--- src/rtl/reg_file_pkg.sv ---
// rtl/reg_file_pkg.sv - shared defaults and depth derivation for the register file slice
package reg_file_pkg;

    localparam int DEF_DATA_W = 32;
    localparam int DEF_ADDR_W = 5;

    // Number of architectural registers addressed by an addr_w-bit index
    function automatic int depth_of(input int addr_w);
        return 1 << addr_w;
    endfunction

endpackage

--- src/rtl/reg_file_scoreboard_if.sv ---
// rtl/reg_file_scoreboard_if.sv - read/write/issue bus of the register file scoreboard
interface reg_file_scoreboard_if
    import reg_file_pkg::*;
#(
    parameter int DATA_W = DEF_DATA_W,
    parameter int ADDR_W = DEF_ADDR_W
) ();

    logic              Reg_Write_i;
    logic [ADDR_W-1:0] Write_Register_i;
    logic [DATA_W-1:0] Write_Data_i;
    logic [ADDR_W-1:0] Read_Register_1_i;
    logic [ADDR_W-1:0] Read_Register_2_i;
    logic [DATA_W-1:0] Read_Data_1_o;
    logic [DATA_W-1:0] Read_Data_2_o;
    logic              Read_Ready_1_o;
    logic              Read_Ready_2_o;
    logic              Issue_i;
    logic [ADDR_W-1:0] Issue_Register_i;
    logic              Issue_Err_o;
    logic [ADDR_W:0]   Pending_Count_o;

    modport master (
        output Reg_Write_i, Write_Register_i, Write_Data_i,
        output Read_Register_1_i, Read_Register_2_i,
        output Issue_i, Issue_Register_i,
        input  Read_Data_1_o, Read_Data_2_o, Read_Ready_1_o, Read_Ready_2_o,
        input  Issue_Err_o, Pending_Count_o
    );

    modport slave (
        input  Reg_Write_i, Write_Register_i, Write_Data_i,
        input  Read_Register_1_i, Read_Register_2_i,
        input  Issue_i, Issue_Register_i,
        output Read_Data_1_o, Read_Data_2_o, Read_Ready_1_o, Read_Ready_2_o,
        output Issue_Err_o, Pending_Count_o
    );

endinterface

--- src/rtl/rf_scoreboard.sv ---
// rtl/rf_scoreboard.sv - per-register pending bits, pending count and double-issue error
module rf_scoreboard
    import reg_file_pkg::*;
#(
    parameter int ADDR_W = DEF_ADDR_W
) (
    input  logic                         clk,
    input  logic                         reset,
    input  logic                         i_set,
    input  logic [ADDR_W-1:0]            i_set_reg,
    input  logic                         i_clr,
    input  logic [ADDR_W-1:0]            i_clr_reg,
    output logic [depth_of(ADDR_W)-1:0]  o_pending,
    output logic                         o_issue_err,
    output logic [ADDR_W:0]              o_count
);

    localparam int DEPTH = depth_of(ADDR_W);

    logic [DEPTH-1:0] r_pending;
    logic [DEPTH-1:0] w_next_pending;
    logic             r_issue_err;
    logic [ADDR_W:0]  r_count;
    logic             w_same_addr;
    logic             w_inc;
    logic             w_dec;
    logic             w_err;

    assign w_same_addr = i_set && i_clr && (i_set_reg == i_clr_reg);
    // A set only grows the count when the bit was clear; a clear only shrinks it
    // when the bit was set and no issue to the same register overrides it.
    assign w_inc = i_set && !r_pending[i_set_reg];
    assign w_dec = i_clr && r_pending[i_clr_reg] && !w_same_addr;
    assign w_err = i_set && r_pending[i_set_reg] && !w_same_addr;

    // Next pending vector: clear from the writer, then set from the issuer so a new producer wins
    always_comb begin
        w_next_pending = r_pending;
        if (i_clr) w_next_pending[i_clr_reg] = 1'b0;
        if (i_set) w_next_pending[i_set_reg] = 1'b1;
    end

    // Register pending bits, running popcount and the one-cycle error pulse
    always_ff @(posedge clk) begin
        if (reset) begin
            r_pending   <= '0;
            r_count     <= '0;
            r_issue_err <= 1'b0;
        end else begin
            r_pending   <= w_next_pending;
            r_issue_err <= w_err;
            if (w_inc && !w_dec)      r_count <= r_count + (ADDR_W+1)'(1);
            else if (w_dec && !w_inc) r_count <= r_count - (ADDR_W+1)'(1);
        end
    end

    assign o_pending   = r_pending;
    assign o_issue_err = r_issue_err;
    assign o_count     = r_count;

endmodule

--- src/rtl/reg_file_scoreboard.sv ---
// rtl/reg_file_scoreboard.sv - two-read one-write register file with write forwarding and scoreboard
module reg_file_scoreboard
    import reg_file_pkg::*;
#(
    parameter int DATA_W   = DEF_DATA_W,
    parameter int ADDR_W   = DEF_ADDR_W,
    parameter int ZERO_REG = 1,
    parameter int BYPASS   = 1
) (
    input  logic                    clk,
    input  logic                    reset,
    reg_file_scoreboard_if.slave    bus
);

    localparam int DEPTH = depth_of(ADDR_W);

    logic [DATA_W-1:0] r_regs [DEPTH];
    logic [DEPTH-1:0]  w_pending;
    logic              w_wr_en;
    logic              w_iss_en;
    logic              w_fwd_en;

    // Register 0 swallows writes and issues when it is hardwired to zero
    assign w_wr_en  = bus.Reg_Write_i && !(ZERO_REG != 0 && bus.Write_Register_i == '0);
    assign w_iss_en = bus.Issue_i && !(ZERO_REG != 0 && bus.Issue_Register_i == '0);
    // Forwarding is suppressed during reset so reads show the array itself
    assign w_fwd_en = (BYPASS != 0) && w_wr_en && !reset;

    // Data array: cleared on reset, otherwise one write per cycle
    always_ff @(posedge clk) begin
        if (reset) begin
            for (int i = 0; i < DEPTH; i++) r_regs[i] <= '0;
        end else if (w_wr_en) begin
            r_regs[bus.Write_Register_i] <= bus.Write_Data_i;
        end
    end

    // Read port 1: zero register, then forwarded write data, then array contents
    always_comb begin
        bus.Read_Data_1_o  = r_regs[bus.Read_Register_1_i];
        bus.Read_Ready_1_o = !w_pending[bus.Read_Register_1_i];
        if (w_fwd_en && bus.Write_Register_i == bus.Read_Register_1_i) begin
            bus.Read_Data_1_o  = bus.Write_Data_i;
            bus.Read_Ready_1_o = 1'b1;
        end
        if (ZERO_REG != 0 && bus.Read_Register_1_i == '0) begin
            bus.Read_Data_1_o  = '0;
            bus.Read_Ready_1_o = 1'b1;
        end
    end

    // Read port 2: same priority as port 1
    always_comb begin
        bus.Read_Data_2_o  = r_regs[bus.Read_Register_2_i];
        bus.Read_Ready_2_o = !w_pending[bus.Read_Register_2_i];
        if (w_fwd_en && bus.Write_Register_i == bus.Read_Register_2_i) begin
            bus.Read_Data_2_o  = bus.Write_Data_i;
            bus.Read_Ready_2_o = 1'b1;
        end
        if (ZERO_REG != 0 && bus.Read_Register_2_i == '0) begin
            bus.Read_Data_2_o  = '0;
            bus.Read_Ready_2_o = 1'b1;
        end
    end

    rf_scoreboard #(
        .ADDR_W (ADDR_W)
    ) u_scoreboard (
        .clk         (clk),
        .reset       (reset),
        .i_set       (w_iss_en),
        .i_set_reg   (bus.Issue_Register_i),
        .i_clr       (w_wr_en),
        .i_clr_reg   (bus.Write_Register_i),
        .o_pending   (w_pending),
        .o_issue_err (bus.Issue_Err_o),
        .o_count     (bus.Pending_Count_o)
    );

endmodule
--- src/flat_wrapper.sv ---
// flat-port wrapper written by rule: the top's interface ports become plain ports
module reg_file_scoreboard_flat import reg_file_pkg::*;
#(
    parameter int DATA_W   = DEF_DATA_W,
    parameter int ADDR_W   = DEF_ADDR_W,
    parameter int ZERO_REG = 1,
    parameter int BYPASS   = 1
)
  (clk, reset, bus_Reg_Write_i, bus_Write_Register_i, bus_Write_Data_i, bus_Read_Register_1_i, bus_Read_Register_2_i, bus_Issue_i, bus_Issue_Register_i, bus_Read_Data_1_o, bus_Read_Data_2_o, bus_Read_Ready_1_o, bus_Read_Ready_2_o, bus_Issue_Err_o, bus_Pending_Count_o);
  reg_file_scoreboard_if #(.DATA_W(DATA_W), .ADDR_W(ADDR_W)) bus_i ();
  input  logic clk;
  input  logic reset;
  input wire logic [$bits(bus_i.Reg_Write_i)-1:0] bus_Reg_Write_i;
  input wire logic [$bits(bus_i.Write_Register_i)-1:0] bus_Write_Register_i;
  input wire logic [$bits(bus_i.Write_Data_i)-1:0] bus_Write_Data_i;
  input wire logic [$bits(bus_i.Read_Register_1_i)-1:0] bus_Read_Register_1_i;
  input wire logic [$bits(bus_i.Read_Register_2_i)-1:0] bus_Read_Register_2_i;
  input wire logic [$bits(bus_i.Issue_i)-1:0] bus_Issue_i;
  input wire logic [$bits(bus_i.Issue_Register_i)-1:0] bus_Issue_Register_i;
  output wire logic [$bits(bus_i.Read_Data_1_o)-1:0] bus_Read_Data_1_o;
  output wire logic [$bits(bus_i.Read_Data_2_o)-1:0] bus_Read_Data_2_o;
  output wire logic [$bits(bus_i.Read_Ready_1_o)-1:0] bus_Read_Ready_1_o;
  output wire logic [$bits(bus_i.Read_Ready_2_o)-1:0] bus_Read_Ready_2_o;
  output wire logic [$bits(bus_i.Issue_Err_o)-1:0] bus_Issue_Err_o;
  output wire logic [$bits(bus_i.Pending_Count_o)-1:0] bus_Pending_Count_o;
  assign bus_i.Reg_Write_i = bus_Reg_Write_i;
  assign bus_i.Write_Register_i = bus_Write_Register_i;
  assign bus_i.Write_Data_i = bus_Write_Data_i;
  assign bus_i.Read_Register_1_i = bus_Read_Register_1_i;
  assign bus_i.Read_Register_2_i = bus_Read_Register_2_i;
  assign bus_i.Issue_i = bus_Issue_i;
  assign bus_i.Issue_Register_i = bus_Issue_Register_i;
  assign bus_Read_Data_1_o = bus_i.Read_Data_1_o;
  assign bus_Read_Data_2_o = bus_i.Read_Data_2_o;
  assign bus_Read_Ready_1_o = bus_i.Read_Ready_1_o;
  assign bus_Read_Ready_2_o = bus_i.Read_Ready_2_o;
  assign bus_Issue_Err_o = bus_i.Issue_Err_o;
  assign bus_Pending_Count_o = bus_i.Pending_Count_o;
  reg_file_scoreboard #(.DATA_W(DATA_W), .ADDR_W(ADDR_W), .ZERO_REG(ZERO_REG), .BYPASS(BYPASS)) u_core (.clk(clk), .reset(reset), .bus(bus_i));
endmodule
--- config.mk ---
export PLATFORM = asap7
export DESIGN_NAME = reg_file_scoreboard_flat
export DESIGN_NICKNAME = d
export VERILOG_FILES = /design/src/rtl/reg_file_pkg.sv /design/src/rtl/reg_file_scoreboard_if.sv /design/src/rtl/rf_scoreboard.sv /design/src/rtl/reg_file_scoreboard.sv /design/src/flat_wrapper.sv
export SDC_FILE = /design/constraint.sdc
export NUM_CORES = 2
export LEC_CHECK = 0
export BUFFER_PORTS_ARGS = -buffer_cell BUFx2_ASAP7_75t_R
export CAP_MARGIN = 20
export CORE_ASPECT_RATIO = 1.1
export CORE_UTILIZATION = 50
export CORNER = TC
export DETAILED_ROUTE_END_ITERATION = 16
export PLACE_DENSITY = 0.78
export SETUP_SLACK_MARGIN = 20.0
export SKIP_CTS_REPAIR_TIMING = 1
export SLEW_MARGIN = 20
export SYNTH_ARGS = -nofsm -noshare
export SYNTH_HDL_FRONTEND = slang
export SYNTH_SLANG_ARGS = --single-unit
export TNS_END_PERCENT = 10
--- constraint.sdc ---
# times in ps, capacitances in fF
create_clock -name clk -period 545 [get_ports clk]
set_input_delay 81.75 -clock clk [delete_from_list [all_inputs] [get_ports clk]]
set_output_delay 81.75 -clock clk [all_outputs]
set_load 5 [all_outputs]
* Word level (Yosys, flattened, before mapping) *
Memory sizes are Yosys's and may differ from the RTL's.
Index checks and enable logic that the tools add are counted.

storage, ports and cells
  register bits = 39
  bits in writable memories = 1024
  output and inout port bits = 73
  word-level logic and storage cells = 81
  memories = 1

operators by class
  $add $sub $neg = 2
  order comparisons = 6
  equality and inequality tests = 3
  mux-type cells = 32
  bitwise operators = 3
  reduce and logical (&&, ||, !) cells = 31

memory list
  name           words  bits a word  read ports  clocked after Yosys merged registers in  write ports  line                       text
  u_core.r_regs  32     32           2           0                                        32           reg_file_scoreboard.sv:17  logic [DATA_W-1:0] r_regs [DEPTH];

operators by type and width
  operator               number
  $mux W32               7
  $and A32 B32 Y32       1
  $not A32 Y32           1
  $or A32 B32 Y32        1
  $reduce_or A32 Y1      1
  $lt A5 B6 Y1 const B   4
  $bmux W1 S5            4
  $logic_not A5 Y1       4
  $logic_and A1 B1 Y1    16
  $mux W1                16
  $eq A5 B5 Y1           3
  $mux W6                2
  $demux W1 S5           2
  $ge A5 B1 Y1 const B   2
  $logic_not A1 Y1       9
  $add A6 B1 Y6 const B  1
  $sub A6 B1 Y6 const B  1
  $mux W5                1
  $reduce_bool A2 Y1     1

* Longest topological paths before layout *
  depth in word-level cells = 10
  depth in mapped cells = 16

* Hierarchy *
A second synthesis with hierarchy kept.

second synthesis, totals
  cell total of the unflattened synthesis = 7701
  area, all modules = 933.557 µm²

modules (own cells, without submodules)
  module               times used  cells each  area each (µm²)
  reg_file_scoreboard  1           7305        890.911
  rf_scoreboard        1           396         42.646

* Worst setup path after synthesis *
Ideal clock, no wire load.

  path kind = input -> register
  start = input bus_Issue_Register_i[0]
  end = register u_core.u_scoreboard.r_count[4] (netlist: u_core.u_scoreboard.o_count[4])
  setup time = 17.1 ps
  arrival = 487.4 ps
  data required time = 527.9 ps
  slack = 40.5 ps
  stages = 15
  cell sequence = BUFx12f BUFx12f OR5x1 NAND2x1 OR3x1 AND3x1 OA21x2 NOR2x1 AO21x1 AO22x1 FAx1 AND5x1 AO22x1 XNOR2x1 AND2x2

between the ends
  cells in the longest elaborated chain, start to end = 10

ends and longest elaborated chain
  item                                                                  line                 text
  from (decl)                                                           flat_wrapper.sv:19   input wire logic [$bits(bus_i.Issue_Register_i)-1:0] bus_Issue_Register_i;
  parallel branches: the longest is 10 deep, another holds $bmux W1 S5  --
  to (signal assigned)                                                  rf_scoreboard.sv:52  if (w_inc && !w_dec) r_count <= r_count + (ADDR_W+1)'(1);
  to (signal assigned)                                                  rf_scoreboard.sv:53  else if (w_dec && !w_inc) r_count <= r_count - (ADDR_W+1)'(1);
  to (decl)                                                             rf_scoreboard.sv:23  logic [ADDR_W:0] r_count;

Parallel ways; which one is timed is not known. The select of a mux whose other input is x is not followed.
A chain may end at the register's enable or synchronous reset.

* Worst setup path in the final report *
  start = input bus_Read_Register_1_i[0]
  end = output bus_Read_Data_1_o[16]

between the ends
  cells in the longest elaborated chain, start to end = 4

ends and longest elaborated chain
  item                                                                     line                       text
  from (decl)                                                              flat_wrapper.sv:16         input wire logic [$bits(bus_i.Read_Register_1_i)-1:0] bus_Read_Register_1_i;
  parallel branches: the longest is 3 deep, another holds $mem_v2 Z32 W32  --
  $mux W32 *                                                               reg_file_scoreboard.sv:46  if (ZERO_REG != 0 && bus.Read_Register_1_i == '0) begin
  to (decl)                                                                flat_wrapper.sv:20         output wire logic [$bits(bus_i.Read_Data_1_o)-1:0] bus_Read_Data_1_o;

Mark *: on every way between the ends.

==> results_dict.tcl <==
set metrics [dict create \
    p_seq_share_pct 43.0 \
    ys_seq_elements 1030 \
    grt_pass1_wl_um 40490 \
    maxCapViolations 0 \
    setup_tns_ps -65.78 \
    fin_nets 7034 \
    final.min_clock_period_ps 561.4 \
    dp_hpwl_um 17290 \
    port_buffers 128 \
    cts_root_buf "BUFx16f" \
    syn_avg_cell_area_um2 0.1183 \
    gp_congestion 0.6306 \
    multi_input_area_um2 458.5 \
    initial_core_util_pct 50.35 \
    setup_viol 15 \
    synth_nets 7404 \
    core.rowCount 161 \
    crit_fanout 38 \
    critPathArrivalTime_ps 480 \
    tritoncts "done" \
    crit_path_start_kind "primary input" \
    routed_wl_um 29470 \
    numCtsBuffers 56 \
    comb_power_share_pct 17.7 \
    ant_nets 0 \
    clk_pin_slew_ps 17 \
    power_switching_uw 1430 \
    hold_viol 0 \
    power_density_mw_per_mm2 5915 \
    ys_types 39 \
    fill_cells 8408 \
    drc 0 \
    routedLengthm2_um 7365 \
    ios 129 \
    max_freq_mhz 1781 \
    post_route_cells_drive_above_1_share_pct 27.41 \
    dp.cells 7301 \
    fin_skew_ps 6.398 \
    min_from "bus_Issue_i" \
    fp.dieArea_mm2 0.001908 \
    coreArea_mm2 0.001725 \
    mostFrequentLayoutCells "OA211x2, DFFHQNx1, NAND2x1" \
    drt_iter0_markers 3180 \
    p_int_uw 3898 \
    grt_max_degree 171 \
    drv_slew 0 \
    yosysWarnings 1 \
    p_leak_uw 0.8059 \
    grt_pass1_vias 63891 \
    max_slew_margin_pct 11.18 \
    wl_m4_um 6623 \
    syn_to_final_growth_pct 3.707 \
    max-vdd-ir-drop_mv 3.427 \
    worstSkewPairLatency_ps 103 \
    p_total_uw 5329 \
    status "complete, but fails checks" \
    clock-sinks 1030 \
    dr_wl_m3_um 13800 \
    worst_slack_ps -16.45 \
    cts.htree.levels 2 \
    netlist_area_um2 868.7 \
    path_class "primary input to primary output" \
    violations "setup timing" \
    vias_per_cell 10.43 \
    synth_seq_area_share_pct 34.57 \
    final_area_um2 900.9 \
    grt.total_usage_pct 17.37 \
    end_kind "primary output" \
    fin_util_pct 52.22 \
    r2r-start "u_core.u_scoreboard.o_pending[7]" \
    worstMarginPinSlew_ps 284.2 \
    final_common_cell "OA211x2" \
    wl_per_cell_um 3.968 \
    hold_class "primary input to flop" \
    insertedDiodeCount 0 \
    die_h_um 45.72 \
    p_sw_share_pct 26.83 \
    die_width_um 41.74 \
    drt_first_pass_iters 6 \
    cp-startpoint "bus_Read_Register_1_i[0]" \
    fin_crit_sh_pct 103.0 \
    grt_overflow_total 0 \
    regArea_um2 300.3 \
    synthCells 7346 \
    rsz0062_at_grt "true" \
    placed_cell_area_um2 862.8 \
    required_ps 463 \
    ctsLongestPathBuffers 3 \
    vias 77452 \
    pwr-share-clk_pct 39.3 \
    finalNonFillerCells 7425 \
]
[power groups by stage]
stage	logic, uW	registers [uW]	clock network [uW]
2_1_floorplan	694	2370	0
3_3_place_gp	890	2370	0
3_5_place_dp	896	2370	0
4_1_cts	898	2300	2070
5_1_grt	955	2290	2140
6_report	943	2290	2090
[worst max-delay path, stage by stage]
cell     delay (ps)
BUFx10           23
BUFx24           58
BUFx6f           22
BUFx6f           27
OA211x2          62
OR3x1            33
AND3x1           20
OR3x1            32
AOI21x1          17
AOI21x1          14
BUFx3            28
[cell usage after synthesis, drive strengths merged]
| cell type | number | area, um2 |
|---|---|---|
| OR5 | 4 | 0.4666 |
| AO33 | 13 | 1.895 |
| AND3 | 146 | 12.77 |
| AOI211 | 1 | 0.1750 |
| DFFHQN | 1030 | 300.3 |
| AOI21 | 38 | 4.432 |
| AO22 | 9 | 1.181 |
| OA21 | 187 | 19.09 |
| AND2 | 24 | 2.100 |
| OR3 | 499 | 43.65 |
| AOI22 | 2 | 0.2916 |
| INV | 998 | 43.67 |
| XOR2 | 8 | 1.283 |
| AO21 | 230 | 20.13 |
| OR2 | 3 | 0.2624 |
| AO221 | 21 | 3.062 |
| OR4 | 15 | 1.545 |
| AND4 | 10 | 1.021 |
| OAI22 | 32 | 4.666 |
| NAND3 | 2 | 0.3208 |
| FA | 2 | 0.4082 |
| XNOR2 | 11 | 1.823 |
| OA211 | 1079 | 125.9 |
| NOR2 | 69 | 6.036 |
| BUF | 900 | 66.32 |
| NOR3 | 1 | 0.1604 |
| OA22 | 11 | 1.604 |
| AO32 | 920 | 107.3 |
| NAND2 | 1003 | 87.74 |
| OAI21 | 75 | 8.748 |
| AND5 | 3 | 0.3499 |
[cells by family (layout without fill, tap and decap cells)]
| group | Yosys count | count (layout) | synth area share (%) |
|---|---|---|---|
| fa+ha+maj | 2 | 2 | 0.04699 |
| xor+xnor | 19 | 19 | 0.3575 |
| compound gates | 2618 | 2618 | 34.35 |
| buf+inv | 1898 | 1574 | 12.66 |
| simple gates | 1779 | 1779 | 18.01 |
| flops | 1030 | 1030 | 34.57 |
[path summary, 6_finish.rpt]
path | end | slack (ps) | cells past startpoint
worst max-delay path | bus_Read_Data_1_o[16] | -16 | 11
worst max register to register | u_core.u_scoreboard.o_count[4] | 73 | 14
worst min register to register | u_core.r_regs[14][1] | 66 | 2
worst min-delay path | u_core.u_scoreboard.o_issue_err | 27 | 3
[sequential cells by signal (all words and copies together), names as in the netlist]
register / flops
u_core.r_regs: 992
u_core.u_scoreboard.o_count: 6
u_core.u_scoreboard.o_issue_err: 1
u_core.u_scoreboard.o_pending: 31
[cell type report]
class                      instances  area share, %
sequential                      1030          33.34
multi-input combinational       4418          50.89
timing repair buffer             472          6.014
inverter                         998          4.887
clock inverter                    12         0.1586
clock buffer                      92          3.405
tap                              403          1.304
[stage by stage]
stage                     hold WS (ps)  setup slack (ps)
after global placement           65.18            0.4436
after CTS                        13.78           0.02545
after global routing             20.73             1.891
final                            27.21            -16.45
after detailed placement         66.00             4.823
after floorplan                  63.75             40.52
[metal layers]
metal  GRT usage (%)  part of all wire [%]  vias up
M1                 -                     -    25827
M2             36.65                    25    40522
M3             35.04                    47     9796
M4             7.850                    22     1216
M5             5.316                   5.2       74
M6            0.1439                  0.35       17
M7            0.1784                  0.14        -
Power figures use the tool's default switching activity.
